**config.mk**
```make
export PLATFORM = ihp-sg13g2
export DESIGN_NAME = tff_count_sequencer
export DESIGN_NICKNAME = d
export VERILOG_FILES = /design/src/rtl/tff_seq_pkg.sv /design/src/rtl/tff_cell.sv /design/src/rtl/tff_count_sequencer.sv
export SDC_FILE = /design/constraint.sdc
export NUM_CORES = 1
export LEC_CHECK = 0
export ABC_AREA = 1
export CORE_ASPECT_RATIO = 0.9
export CORE_UTILIZATION = 40
export CTS_CLUSTER_SIZE = 8
export DETAILED_ROUTE_END_ITERATION = 6
export DONT_BUFFER_PORTS = 1
export GPL_TIMING_DRIVEN = 0
export PLACE_DENSITY_LB_ADDON = 0.1
export SLEW_MARGIN = 25
export SYNTH_ARGS = -nofsm -noshare
export SYNTH_HDL_FRONTEND = slang
export SYNTH_SLANG_ARGS = --single-unit
```
**constraint.sdc**
```tcl
create_clock -name clk -period 1.2 [get_ports clk]
set_input_delay 0.24 -clock clk [delete_from_list [all_inputs] [get_ports clk]]
set_output_delay 0.24 -clock clk [all_outputs]
set_load 0.05 [all_outputs]
```
**src/rtl/tff_seq_pkg.sv**
```systemverilog
// Shared types for the T flip-flop count sequencer: controller states and
// count-direction encodings.
package tff_seq_pkg;

   typedef enum logic [1:0] {
      IDLE = 2'd0,
      LOAD = 2'd1,
      RUN  = 2'd2,
      DONE = 2'd3
   } state_t;

   localparam logic DIR_UP = 1'b0;
   localparam logic DIR_DN = 1'b1;

endpackage

```
**src/rtl/tff_cell.sv**
```systemverilog
// Single T flip-flop: toggles on the rising clock edge whenever t is high,
// and clears asynchronously while rst_n is low.
module tff_cell (
   input  logic clk,
   input  logic rst_n,
   input  logic t,
   output logic q
);

   always_ff @(posedge clk or negedge rst_n) begin
      if (!rst_n)
         q <= 1'b0;
      else if (t)
         q <= ~q;
   end

endmodule

```
**src/rtl/tff_count_sequencer.sv**
```systemverilog
// Command-driven modulo-N up/down counter built from a bank of T flip-flops.
// q is only ever changed through the per-bit toggle vector t.
module tff_count_sequencer
   import tff_seq_pkg::*;
#(
   parameter int WIDTH = 4,
   parameter int TICKW = 8
) (
   input  logic             clk,
   input  logic             rst,
   input  logic             cmd_valid,
   output logic             cmd_ready,
   input  logic             cmd_dir,
   input  logic [WIDTH-1:0] cmd_mod,
   input  logic [TICKW-1:0] cmd_ticks,
   input  logic             pause,
   output logic [WIDTH-1:0] q,
   output logic [WIDTH-1:0] qb,
   output logic             tc,
   output logic             busy,
   output logic             done
);

   state_t             state_reg;
   state_t             state_next;
   logic               dir_reg;
   logic [WIDTH-1:0]   mod_reg;
   logic [TICKW-1:0]   ticks_reg;

   logic [WIDTH-1:0]   t;
   logic [WIDTH-1:0]   up_all;
   logic [WIDTH-1:0]   dn_all;
   logic               at_top;
   logic               at_zero;
   logic               wrap;
   logic               step;
   logic               accept;

   // up_all[i] / dn_all[i]: all lower bits are one / zero (ripple carry / borrow)
   assign up_all[0] = 1'b1;
   assign dn_all[0] = 1'b1;

   generate
      for (genvar gi = 1; gi < WIDTH; gi++) begin : g_chain
         assign up_all[gi] = up_all[gi-1] &  q[gi-1];
         assign dn_all[gi] = dn_all[gi-1] & ~q[gi-1];
      end
      for (genvar gi = 0; gi < WIDTH; gi++) begin : g_cell
         tff_cell u_cell (
            .clk   (clk),
            .rst_n (rst),
            .t     (t[gi]),
            .q     (q[gi])
         );
      end
   endgenerate

   assign qb        = ~q;
   assign cmd_ready = (state_reg == IDLE);
   assign busy      = (state_reg != IDLE);
   assign done      = (state_reg == DONE);
   assign accept    = cmd_valid & cmd_ready;

   assign at_top  = (q == mod_reg);
   assign at_zero = (q == '0);
   assign wrap    = (dir_reg == DIR_UP) ? at_top : at_zero;
   assign step    = (state_reg == RUN) & ~pause;
   assign tc      = step & wrap;

   // Loading and wrapping toggle exactly the bits that differ from the target.
   always_comb begin
      t = '0;
      case (state_reg)
         LOAD: t = q ^ ((dir_reg == DIR_DN) ? mod_reg : '0);
         RUN: begin
            if (!pause) begin
               if (dir_reg == DIR_UP)
                  t = at_top ? q : up_all;
               else
                  t = at_zero ? mod_reg : dn_all;
            end
         end
         default: t = '0;
      endcase
   end

   always_comb begin
      state_next = state_reg;
      case (state_reg)
         IDLE: if (accept) state_next = LOAD;
         LOAD: state_next = (ticks_reg == '0) ? DONE : RUN;
         RUN:  if (step && ticks_reg == TICKW'(1)) state_next = DONE;
         DONE: state_next = IDLE;
         default: state_next = IDLE;
      endcase
   end

   always_ff @(posedge clk or negedge rst) begin
      if (!rst) begin
         state_reg <= IDLE;
         dir_reg   <= DIR_UP;
         mod_reg   <= '0;
         ticks_reg <= '0;
      end else begin
         state_reg <= state_next;
         if (accept) begin
            dir_reg   <= cmd_dir;
            mod_reg   <= cmd_mod;
            ticks_reg <= cmd_ticks;
         end else if (step) begin
            ticks_reg <= ticks_reg - TICKW'(1);
         end
      end
   end

endmodule

```
==> Word level (Yosys, flattened, before mapping) <==
Index checks and enable logic that the tools add are counted.
{ "totals": {"register_bits": 19, "out_inout_bits": 12, "wordCells": 50} }
{ "op_classes": {"addsub": 1, "eq_ne": 7, "mux": 13, "n_bitwise": 14, "n_reduce_logical": 7} }
{ "op_table": {"columns": ["op", "n"], "rows": [
  ["$mux 4", 5],
  ["$mux 8", 2],
  ["$eq 8x1->1 const B", 1],
  ["$logic_not 8->1", 1],
  ["$pmux 2 s4", 1],
  ["$pmux 4 s2", 1],
  ["$sub 8x1->8 const B", 1],
  ["$and 1x1->1", 7],
  ["$not 1->1", 5],
  ["$eq 2x2->1 const B", 2],
  ["$eq 4x4->1", 1],
  ["$logic_not 4->1", 1],
  ["$mux 2", 2],
  ["$ne 2x1->1 const B", 2],
  ["$not 4->4", 1],
  ["$reduce_bool 2->1", 2],
  ["$xor 4x4->4", 1],
  ["$eq 2x1->1 const B", 1],
  ["$logic_not 2->1", 1],
  ["$mux 1", 2],
  ["$reduce_and 2->1", 1],
  ["$logic_and 1x1->1", 1]
]} }

==> Longest topological paths before layout <==
Gate-level depths: netlist of run 1.
{ "depth": {"depth_word": 7, "depth_mapped": 12, "ltp_nobuf": 12} }

==> By module <==
Synthesis of run 1 repeated with hierarchy kept, for this count alone.
{ "hier_totals": {"hier_cells": 158, "area_unflattened_um2": 2168.1} }
{ "modules_own_cells": {"columns": ["mod", "instances", "cells_per_inst", "area_per_inst_um2", "seq_area_each_um2"], "rows": [
  ["tff_count_sequencer", 1, 150, 1914.0, 734.8],
  ["tff_cell", 4, 2, 63.5, 49.0]
]} }

==> Worst setup path before layout of run 1 <==
Ideal clock, no wire load.
{ "synth_path": {"path_type": "flip-flop to output port", "startpoint": "register g_cell[3].u_cell.q", "endpoint": "output port tc", "arrival_time_ns": 0.969, "required_ns": 0.960, "setup_slack_ns": -0.009, "stages_incl_launch_ff": 5, "n_path_buf": 0, "path_cell_list": "dfrbpq_1 inv_1 nand2_1 nand2b_1 a21oi_1"} }
{ "synth_via": {"elab_chain_cells": 3, "elab_cells_between_ends": 4, "cone_classes": "eq/ne: 1; mux: 1; bitwise: 1; reduce/logical: 1"} }
{ "synth_lines": {"columns": ["item", "line_no", "text"], "rows": [
  ["start, declared", "tff_cell.sv:7", "output logic q"],
  ["start signal, assigned", "tff_cell.sv:14", "q <= ~q;"],
  ["$eq 4x4->1 or $logic_not 4->1 (tied branches)", "tff_count_sequencer.sv:64, tff_count_sequencer.sv:65", null],
  ["$mux 1 (*)", "tff_count_sequencer.sv:66", "assign wrap = (dir_reg == DIR_UP) ? at_top : at_zero;"],
  ["$and 1x1->1 (*)", "tff_count_sequencer.sv:68", "assign tc = step & wrap;"],
  ["end, declared", "tff_count_sequencer.sv:19", "output logic tc,"]
]} }
Every way passes the cells marked *; elsewhere a longest branch is shown, timed or not.

==> Worst setup path in the final report of run 1 <==
Same ends and word-level chain as after synthesis.

==> results.ini, run 1 <==
[final_layout]
n_antenna_cell=0
fin_nets=238
regArea_um2=945.3
num-fill-cells=326
fin_cells=220
drive_gt1_share_pct=30.00
syn2layout_area_growth_pct=26.27
largest_register_ff_count=8
multiInputGateArea_um2=1174

[outcome]
status=complete, but fails checks
failed_checks=negative setup slack

[pwr]
pwr_density_cell_nw_per_um2=1339
irDropWorstVdd_mv=16.74
switching_share_pct=40.51
pwr-share-comb_pct=53.1
switching_power_mw=1.566
power_mw=3.865
clockPowerShare_pct=7.9
p_int_mw=2.299
leakagePower_nw=171.4
p_seq_share_pct=38.9

[global_routing]
grtUsagemetal3_pct=10.14
metal2_usage_pct=15.30
grt_pass1_wl_mm=8.085
grt_max_degree=20
grtUsagemetal4_pct=0.1186
top_usage_layer=Metal2
antenna_found_initial=0
grt_pass1_vias=1259
grt.total_usage_pct=6.237
grt-ovfl-total=0

[worst_hold_path]
hold_class=primary input to asynchronous set/reset pin

[synthesis]
synth_seq_cells=19
yosysUniqueCellTypes=24
syn_avg_cell_area_um2=13.06
yosysSeqAreaShare_pct=40.72
netlist.area_leader.share_pct=40.72
synth_nets=192
yosys_warnings=1
yosys.area.top_type=dfrbpq_1
synth_cells=175
synthTopCellsByArea=dfrbpq_1, nand2_1, nand3_1, o21ai_1, inv_1
syn_area_um2=2286

[cts]
clk_pin_slew_ns=0.04
root_buffer=buf_4
cts_made_buffers=5
clock_path_buffers=2
worstSkewPairLatency_ns=0.19
h-tree-depth=2
cts_sinks=19
cts_tree=done

[timing]
worst_pin_slew_ns=0.3048
period_minus_slack_ns=1.220
fin_crit_sh_pct=101.7
layout_setup_ws_ns=-0.02047
slew_violations=0
fin_worst_skew_ns=0.005579
fmax_mhz=819.4
grt_setup_unrepaired=true
finalSetupViolCount=2
slew_headroom_pct=87.84
hold_viol_final=0
fanout_violations=0

[critical_path]
reg2reg_depth=8
crit_chain=buf_4 -> inv_4 -> nand2_1 -> nand2b_2 -> a21oi_2
rr_startpoint=state_reg[0]
reg2reg_slack_ns=-0.01
cp-start-kind=flip-flop
crit_type=flip-flop to output pin
max_stage_delay_ns=0.22
r2r_end=ticks_reg[2]
crit_fanout=5
arrival_ns=0.98
end_kind=output pin
crit_required_ns=0.96
slowest_stage=a21oi_2

[floorplanning]
die-area_um2=12240
die_w_um=114.7
die_h_um=106.7
tapCellCount=0
num_io_pins=29
num_rows=18
core_um2=5389
start_util_pct=42.42

[detailed_routing]
postRouteAntennaNets=0
route.detailed.drc=0
via_count=1266
wire_per_inst_um=24.13
drt_wl_total_mm=5.309
wl_metal2_mm=2.815
firstDrtPassIters=4
drtIter0Drc=44
wl_metal3_mm=2.334
avgViaCountPerCell=5.755
route.metal4.wl_um=160

[placement]
dp_cells=179
port_buffers=0
gp_congestion=0.4713
place_hpwl_mm=3.520

[job]
maxCapViolCount=0

-- through the flow --
stage          utilization, %  instance area, um2  hold WS (ns)  TNS (ns)  setup slack, ns
2_1_floorplan               -                2295        0.2951         0          0.05540
3_3_place_gp            42.59                2295        0.3115    -1.026          -0.1225
3_5_place_dp            43.13                2324        0.3164    -3.434          -0.3907
4_1_cts                 50.20                2705        0.1480  -0.08124         -0.05377
5_1_grt                 53.57                2887        0.1308   -0.8821          -0.1062
6_report                53.57                2887        0.1456  -0.02945         -0.02047
-- cells in the final DEF, fill, tap and decap left out, types with 4 or more instances in the layout --
cell and n:
a21oi_2 4, a22oi_1 5, buf_1 35, buf_2 6
buf_4 6, dfrbpq_1 11, dfrbpq_2 8, inv_1 22
inv_4 5, nand2_1 27, nand2_2 15, nand3_1 14
nor2_1 9, nor2_2 13, o21ai_1 14
-- per-layer routing --
layer	up-vias	part of all wire, %
Metal3	44	44
Metal2	560	53
Metal5	-	0
Metal1	662	-
Metal4	0	3.0
-- cell families (layout without fill, tap and decap cells) --
logic type	after synthesis	count (layout)	synth area share (%)
buffers and inverters	36	81	11.35
XOR/XNOR	6	6	3.810
multiplexers	1	1	0.7937
AND/OR/NAND/NOR	86	86	31.51
AO/OA/AOI/OAI	27	27	11.82
flip-flops	19	19	40.72
-- worst max-delay path: cells and delay by family (launching register included) --
kind                   cells  cell delay, ns
AO/OA/AOI/OAI              1            0.22
buffers and inverters      2            0.15
flip-flops                 1            0.19
AND/OR/NAND/NOR            2            0.22
-- synth_stat cells (all sizes together) --
cell and instances:
nand4 3, nor2 22, xnor2 3, inv 28
dfrbpq 19, nor3 2, nand2b 1, o21ai 14
a21oi 7, nor4 2, a22oi 5, mux2 1
xor2 3, nand2 42, a221oi 1, nand3 14
buf 8
-- timing repair --
item | in CTS | in global routing
pin swaps | 7 | 14
setup buffers | 28 | 12
endpoints found under the setup margin | 15 | 16
hold buffers | 0 | 0
resized for setup | 25 | 24
-- worst max-delay path by stage --
stage                   end                from  slack (ns)  depth (start not counted)
2_1_floorplan  ticks_reg[2]        state_reg[0]        0.06                          7
3_3_place_gp   ticks_reg[2]        state_reg[0]       -0.12                          7
3_5_place_dp   ticks_reg[7]        state_reg[0]       -0.39                          8
4_1_cts                  tc  g_cell[2].u_cell.q       -0.05                          6
5_1_grt        ticks_reg[2]        state_reg[0]       -0.11                          8
6_report                 tc  g_cell[3].u_cell.q       -0.02                          5
-- power by group through the flow --
stage	combinational [mW]	sequential (mW)	clock (mW)
floorplan	1.24	1.45	0
global placement	1.43	1.48	0
detailed placement	1.47	1.49	0
CTS	1.80	1.50	0.308
global route	2.25	1.53	0.342
finish	2.05	1.50	0.307
-- cell type report --
type / count / area share, %
clock inverter: 1 / 0.1886
buffer: 7 / 3.708
inverter: 28 / 6.348
timing repair buffer: 40 / 13.83
clock buffer: 5 / 2.514
sequential: 19 / 32.75
multi-input combinational: 120 / 40.67
No activity file was read; power rests on OpenSTA's default activity.
==> inputs of run 2 (changes only) <==
--- a/config.mk
+++ b/config.mk
@@ -11,6 +11,7 @@
 export CTS_CLUSTER_SIZE = 8
 export DETAILED_ROUTE_END_ITERATION = 6
 export DONT_BUFFER_PORTS = 1
+export GPL_ROUTABILITY_DRIVEN = 0
 export GPL_TIMING_DRIVEN = 0
 export PLACE_DENSITY_LB_ADDON = 0.1
 export SLEW_MARGIN = 25
==> constraint.sdc (replaced) <==
create_clock -name clk -period 1.15 [get_ports clk]
set_input_delay 0.23 -clock clk [delete_from_list [all_inputs] [get_ports clk]]
set_output_delay 0.23 -clock clk [all_outputs]
set_load 0.05 [all_outputs]
==> run 2 against run 1 <==
Against the previous run: critical path depth rose by 1; register-to-register slack got worse by 0.04 ns; clock power increased by 3%; count of clock-buffer cells in the layout unchanged; first-iteration DRC count increased by 20%; sequential power grew 5%; the flow still finishes with violations (negative setup slack); global-route usage up 0.078 points; final cell count up 0.91%.
==> results.ini, run 2 (same netlist as run 1, synthesis figures left out) <==
[pwr]
pwr_density_cell_nw_per_um2=1375  ; +2.7%
leakagePower_nw=167.6  ; -2.2%
irDropWorstVdd_mv=14.09  ; -16%

[critical_path]
rr_startpoint=state_reg[0]
reg2reg_depth=8  ; unchanged
end_kind=output pin
cp-start-kind=flip-flop
arrival_ns=1.00  ; +0.02 ns
r2r_end=ticks_reg[2]
crit_fanout=4  ; -1
cp-startpoint=g_cell[3].u_cell.q
reg2reg_slack_ns=-0.05  ; -0.04 ns
timing.critical_path.to=tc
crit_required_ns=0.92  ; -0.04 ns
crit_type=flip-flop to output pin

[timing]
fin_worst_skew_ns=0.005321  ; -0.0002578 ns
slew_violations=0  ; unchanged
hold_viol_final=0  ; unchanged
fanout_violations=0  ; unchanged
fin_crit_sh_pct=107.1
slew_headroom_pct=87.79  ; about the same
grt_setup_unrepaired=true
fmax_mhz=811.6
worst_pin_slew_ns=0.3061  ; +0.001304 ns
period_minus_slack_ns=1.232
finalSetupViolCount=10  ; +8
layout_setup_ws_ns=-0.08213  ; -0.06166 ns

[detailed_routing]
drt_wl_total_mm=5.231  ; -1.5%
wire_per_inst_um=23.56  ; -2.4%
via_count=1261  ; -0.39%
route.detailed.drc=0  ; unchanged
postRouteAntennaNets=0  ; unchanged
drtIter0Drc=53  ; +20%
firstDrtPassIters=4  ; unchanged
avgViaCountPerCell=5.680  ; -1.3%

[final_layout]
fin_nets=240  ; +0.84%
largest_register_ff_count=8  ; unchanged
syn2layout_area_growth_pct=29.13
num-fill-cells=334  ; +2.5%
mostFrequentLayoutCell=buf_1
n_antenna_cell=0  ; unchanged
multiInputGateArea_um2=1179  ; +0.46%
final_cell_mix=buf_1, nand2_1, inv_1
drive_gt1_share_pct=32.43  ; +2.4 points
regArea_um2=943.5  ; -0.19%
final_util_pct=54.78  ; +1.2 points

[global_routing]
grt-ovfl-total=0  ; unchanged
grt.total_usage_pct=6.315  ; +0.078 points
antenna_found_initial=0  ; unchanged
grt_max_degree=20  ; unchanged
grt_pass1_wl_mm=8.193  ; +1.3%
grt_pass1_vias=1248  ; -0.87%

[placement]
pre_cts_ws_ns=-0.4407  ; -0.05000 ns
place_hpwl_mm=3.520  ; unchanged
port_buffers=0  ; unchanged

[floorplanning]
die_h_um=106.7  ; unchanged
tapCellCount=0  ; unchanged
start_util_pct=42.42  ; unchanged
die_w_um=114.7  ; unchanged
die-area_um2=12240  ; unchanged
num_rows=18  ; unchanged
core_um2=5389  ; unchanged
num_io_pins=29  ; unchanged

[cts]
root_buffer=buf_4
hold_buffers=0  ; unchanged
cts_made_buffers=5  ; unchanged
h-tree-depth=2  ; unchanged
worstSkewPairLatency_ns=0.19  ; about the same
clock_path_buffers=2  ; unchanged
cts_tree=done
clk_pin_slew_ns=0.04  ; about the same
cts_sinks=19  ; unchanged

[outcome]
failed_checks=negative setup slack
status=complete, but fails checks

[worst_hold_path]
hold_class=primary input to asynchronous set/reset pin

[job]
maxCapViolCount=0  ; unchanged

run 2: cell types whose count changed in the layout (fill, tap and decap cells not counted), sizes merged:
cell / delta
buf: +2
run 2: how the worst min path moves through the flow:
stage | to | slack (ns) | cells past startpoint
final | ticks_reg[3] | 0.14 | 0
after global placement | ticks_reg[5] | 0.31 | 2
after global routing | g_cell[1].u_cell.q | 0.12 | 0
after detailed placement | ticks_reg[2] | 0.32 | 2
after floorplan | ticks_reg[2] | 0.30 | 2
after CTS | mod_reg[1] | 0.13 | 2
run 2: stage by stage:
step	TNS [ns]	instance area [um2]	power, mW	hold slack, ns	cells
2_1_floorplan	0	2295	2.801	0.2951	175
3_3_place_gp	-1.753	2295	3.035	0.3115	175
3_5_place_dp	-4.174	2324	3.095	0.3164	179
4_1_cts	-0.4063	2769	3.821	0.1295	213
5_1_grt	-1.766	2952	4.345	0.1208	222
6_report	-0.3322	2952	4.059	0.1352	222
run 2: what timing repair did:
action                                  CTS  global route
setup buffers                            29            15
gates resized for setup                  33            24
endpoints found under the setup margin   16            19
gates cloned                              0             0
pin swaps                                12            18
run 2: metal layers:
layer	global-route usage (%)	wire, um	vias up
Metal4	0.1976	165	0
Metal5	0	0	-
Metal2	15.61	2785	555
Metal1	-	-	669
Metal3	10.11	2281	37
run 2: layout make-up:
class,count,area share [%]
inverter,28,6.515
clock buffer,5,2.459
multi-input combinational,120,39.95
clock inverter,1,0.1844
buffer,8,4.425
timing repair buffer,41,14.51
sequential,19,31.96
run 2: critical path, cell delays in order (launching register included):
cell      delay (ns)
dfrbpq_2        0.21
xor2_1          0.12
inv_1           0.07
nand2_2         0.06
nor2_2          0.07
nand2_2         0.06
a21oi_2         0.22
run 2: report_power, final:
| part | switching, mW | internal [mW] |
|---|---|---|
| clock network | 0.154 | 0.162 |
| logic | 1.28 | 0.888 |
| registers | 0.201 | 1.37 |
==> inputs of run 3 (changes only) <==
--- a/config.mk
+++ b/config.mk
@@ -6,6 +6,8 @@
 export NUM_CORES = 1
 export LEC_CHECK = 0
 export ABC_AREA = 1
+export CELL_PAD_IN_SITES_DETAIL_PLACEMENT = 0
+export CELL_PAD_IN_SITES_GLOBAL_PLACEMENT = 1
 export CORE_ASPECT_RATIO = 0.9
 export CORE_UTILIZATION = 40
 export CTS_CLUSTER_SIZE = 8
@@ -13,7 +15,7 @@
 export DONT_BUFFER_PORTS = 1
 export GPL_ROUTABILITY_DRIVEN = 0
 export GPL_TIMING_DRIVEN = 0
-export PLACE_DENSITY_LB_ADDON = 0.1
+export PLACE_DENSITY = 0.68
 export SLEW_MARGIN = 25
 export SYNTH_ARGS = -nofsm -noshare
 export SYNTH_HDL_FRONTEND = slang
==> run 3 against run 2 <==
Against the previous run: the flow still finishes with violations (negative setup slack); routed wire length shrank 6.4%; setup slack got worse by 0.0093 ns; hold slack got worse by 0.0064 ns; die area unchanged; sequential share of layout area decreased by 0.090 points; global-route usage decreased by 0.39 points; critical path depth did not move; final area up 0.86%; sequential power about the same; final cell count increased by 0.45%; critical path type unchanged; critical endpoint unchanged; largest cell class unchanged; highest routed layer unchanged.
==> results.ini, run 3 (same netlist as run 1, synthesis figures left out) <==
[pwr]
p_seq_share_pct=38.1  ; -0.7 points
pwr_density_cell_nw_per_um2=1385  ; +0.74%
power_mw=4.124  ; +1.6%
switching_share_pct=40.07  ; -0.23 points
clockPowerShare_pct=7.7  ; about the same
p_int_mw=2.472  ; +2.0%
pwr-share-comb_pct=54.2  ; +0.8 points
switching_power_mw=1.652  ; +1.0%
leakagePower_nw=165.1  ; -1.5%
irDropWorstVdd_mv=6.711  ; -52%

[timing]
slew_headroom_pct=88.16  ; +0.37 points
worst_pin_slew_ns=0.2968  ; -0.009269 ns
grt_setup_unrepaired=true
finalSetupViolCount=10  ; unchanged
fin_setup_tns_ns=-0.2508  ; +0.08145 ns
period_minus_slack_ns=1.241  ; +0.009324 ns
hold_viol_final=0  ; unchanged
layout_setup_ws_ns=-0.09146  ; -0.009325 ns
fanout_violations=0  ; unchanged
fin_crit_sh_pct=108.0  ; +0.81 points
slew_violations=0  ; unchanged
fin_worst_skew_ns=0.002879  ; -0.002442 ns
fmax_mhz=805.5  ; -0.75%

[detailed_routing]
wl_metal2_mm=2.575  ; -7.5%
drtIter0Drc=45  ; -15%
route.detailed.drc=0  ; unchanged
wl_metal3_mm=2.188  ; -4.1%
drt_wl_total_mm=4.895  ; -6.4%
via_count=1250  ; -0.87%
wire_per_inst_um=21.95  ; -6.8%
route.metal4.wl_um=131  ; -21%
postRouteAntennaNets=0  ; unchanged
avgViaCountPerCell=5.605  ; -1.3%
firstDrtPassIters=4  ; unchanged

[critical_path]
crit_type=flip-flop to output pin
arrival_ns=1.01  ; about the same
crit_fanout=4  ; unchanged
end_kind=output pin
cp-start-kind=flip-flop
crit_required_ns=0.92  ; about the same

[outcome]
failed_checks=negative setup slack
status=complete, but fails checks

[global_routing]
grt_pass1_wl_mm=7.704  ; -6.0%
grt_max_degree=20  ; unchanged
grt_pass1_vias=1270  ; +1.8%
antenna_found_initial=0  ; unchanged
grt.total_usage_pct=5.927  ; -0.39 points
grt-ovfl-total=0  ; unchanged

[final_layout]
mostFrequentLayoutCell=buf_1
fin_nets=241  ; +0.42%
syn2layout_area_growth_pct=30.24
drive_gt1_share_pct=34.98  ; +2.5 points
largest_register_ff_count=8  ; unchanged
fin_cells=223  ; +0.45%
final_cell_mix=buf_1, nand2_1, nand2_2
n_antenna_cell=0  ; unchanged

[cts]
clock_path_buffers=2  ; unchanged
worstSkewPairLatency_ns=0.19  ; about the same
root_buffer=buf_4
cts_tree=done
cts_sinks=19  ; unchanged
h-tree-depth=2  ; unchanged
clk_pin_slew_ns=0.04  ; about the same
cts_made_buffers=5  ; unchanged

[floorplanning]
num_io_pins=29  ; unchanged
die_h_um=106.7  ; unchanged
num_rows=18  ; unchanged
die-area_um2=12240  ; unchanged
core_um2=5389  ; unchanged
die_w_um=114.7  ; unchanged
start_util_pct=42.42  ; unchanged
tapCellCount=0  ; unchanged

[job]
maxCapViolCount=0  ; unchanged

[placement]
place_hpwl_mm=3.362  ; -4.5%
port_buffers=0  ; unchanged
dp_cells=179  ; unchanged

[worst_hold_path]
hold_class=primary input to asynchronous set/reset pin

[run 3: what timing repair did]
| item | CTS | global route |
|---|---|---|
| hold buffers | 0 | 0 |
| pin swaps | 11 | 15 |
| resized for setup | 36 | 33 |
| endpoints found under the setup margin | 16 | 17 |
| setup buffers | 35 | 19 |
[run 3: cell type report]
type	count	area (um2)
Timing Repair Buffer	44	464.5
Multi-Input combinational cell	120	1185
Fill cell	333	2411
Inverter	28	217.7
Clock inverter	1	5.443
Clock buffer	5	72.58
Buffer	6	83.46
Sequential cell	19	948.9
[run 3: power by group through the flow]
stage / clock (mW) / combinational, mW / sequential, mW
detailed placement: 0 / 1.52 / 1.56
finish: 0.319 / 2.23 / 1.57
global placement: 0 / 1.49 / 1.55
global route: 0.361 / 2.48 / 1.59
CTS: 0.327 / 2.08 / 1.55
floorplan: 0 / 1.29 / 1.51
[run 3: through the flow]
stage | cell area [um2] | hold WS (ns) | util (%) | setup slack [ns]
6_report | 2977 | 0.1288 | 55.25 | -0.09146
4_1_cts | 2858 | 0.1219 | 53.03 | -0.08632
5_1_grt | 2977 | 0.1132 | 55.25 | -0.1621
2_1_floorplan | 2295 | 0.2951 | - | 0.005399
3_5_place_dp | 2324 | 0.3176 | 43.13 | -0.3711
3_3_place_gp | 2295 | 0.3099 | 42.59 | -0.1780
[run 3: metal layers]
layer / share of wire [%] / global-route usage [%]
Metal5: 0 / 0
Metal3: 45 / 9.532
Metal4: 2.7 / 0
Metal2: 53 / 14.78
[run 3: final timing paths]
kind / depth (start not counted) / from / to / slack (ns)
min in group clk: 2 / cmd_mod[0] / mod_reg[0] / 0.13
worst max register to register: 8 / state_reg[0] / ticks_reg[2] / -0.04
worst max-delay path: 6 / mod_reg[2] / tc / -0.09
worst min-delay path: 0 / rst / g_cell[1].u_cell.q / 0.13
worst min register to register: 2 / g_cell[1].u_cell.q / g_cell[1].u_cell.q / 0.32
max in group asynchronous: 0 / rst / ticks_reg[7] / 0.99
[run 3: worst max-delay path: stages, from the launching register on]
cell and delay (ns):
dfrbpq_2 0.21, xnor2_1 0.10, buf_1 0.10, nand2_2 0.05, nor2_2 0.07, nand2_2 0.07, a21oi_2 0.21
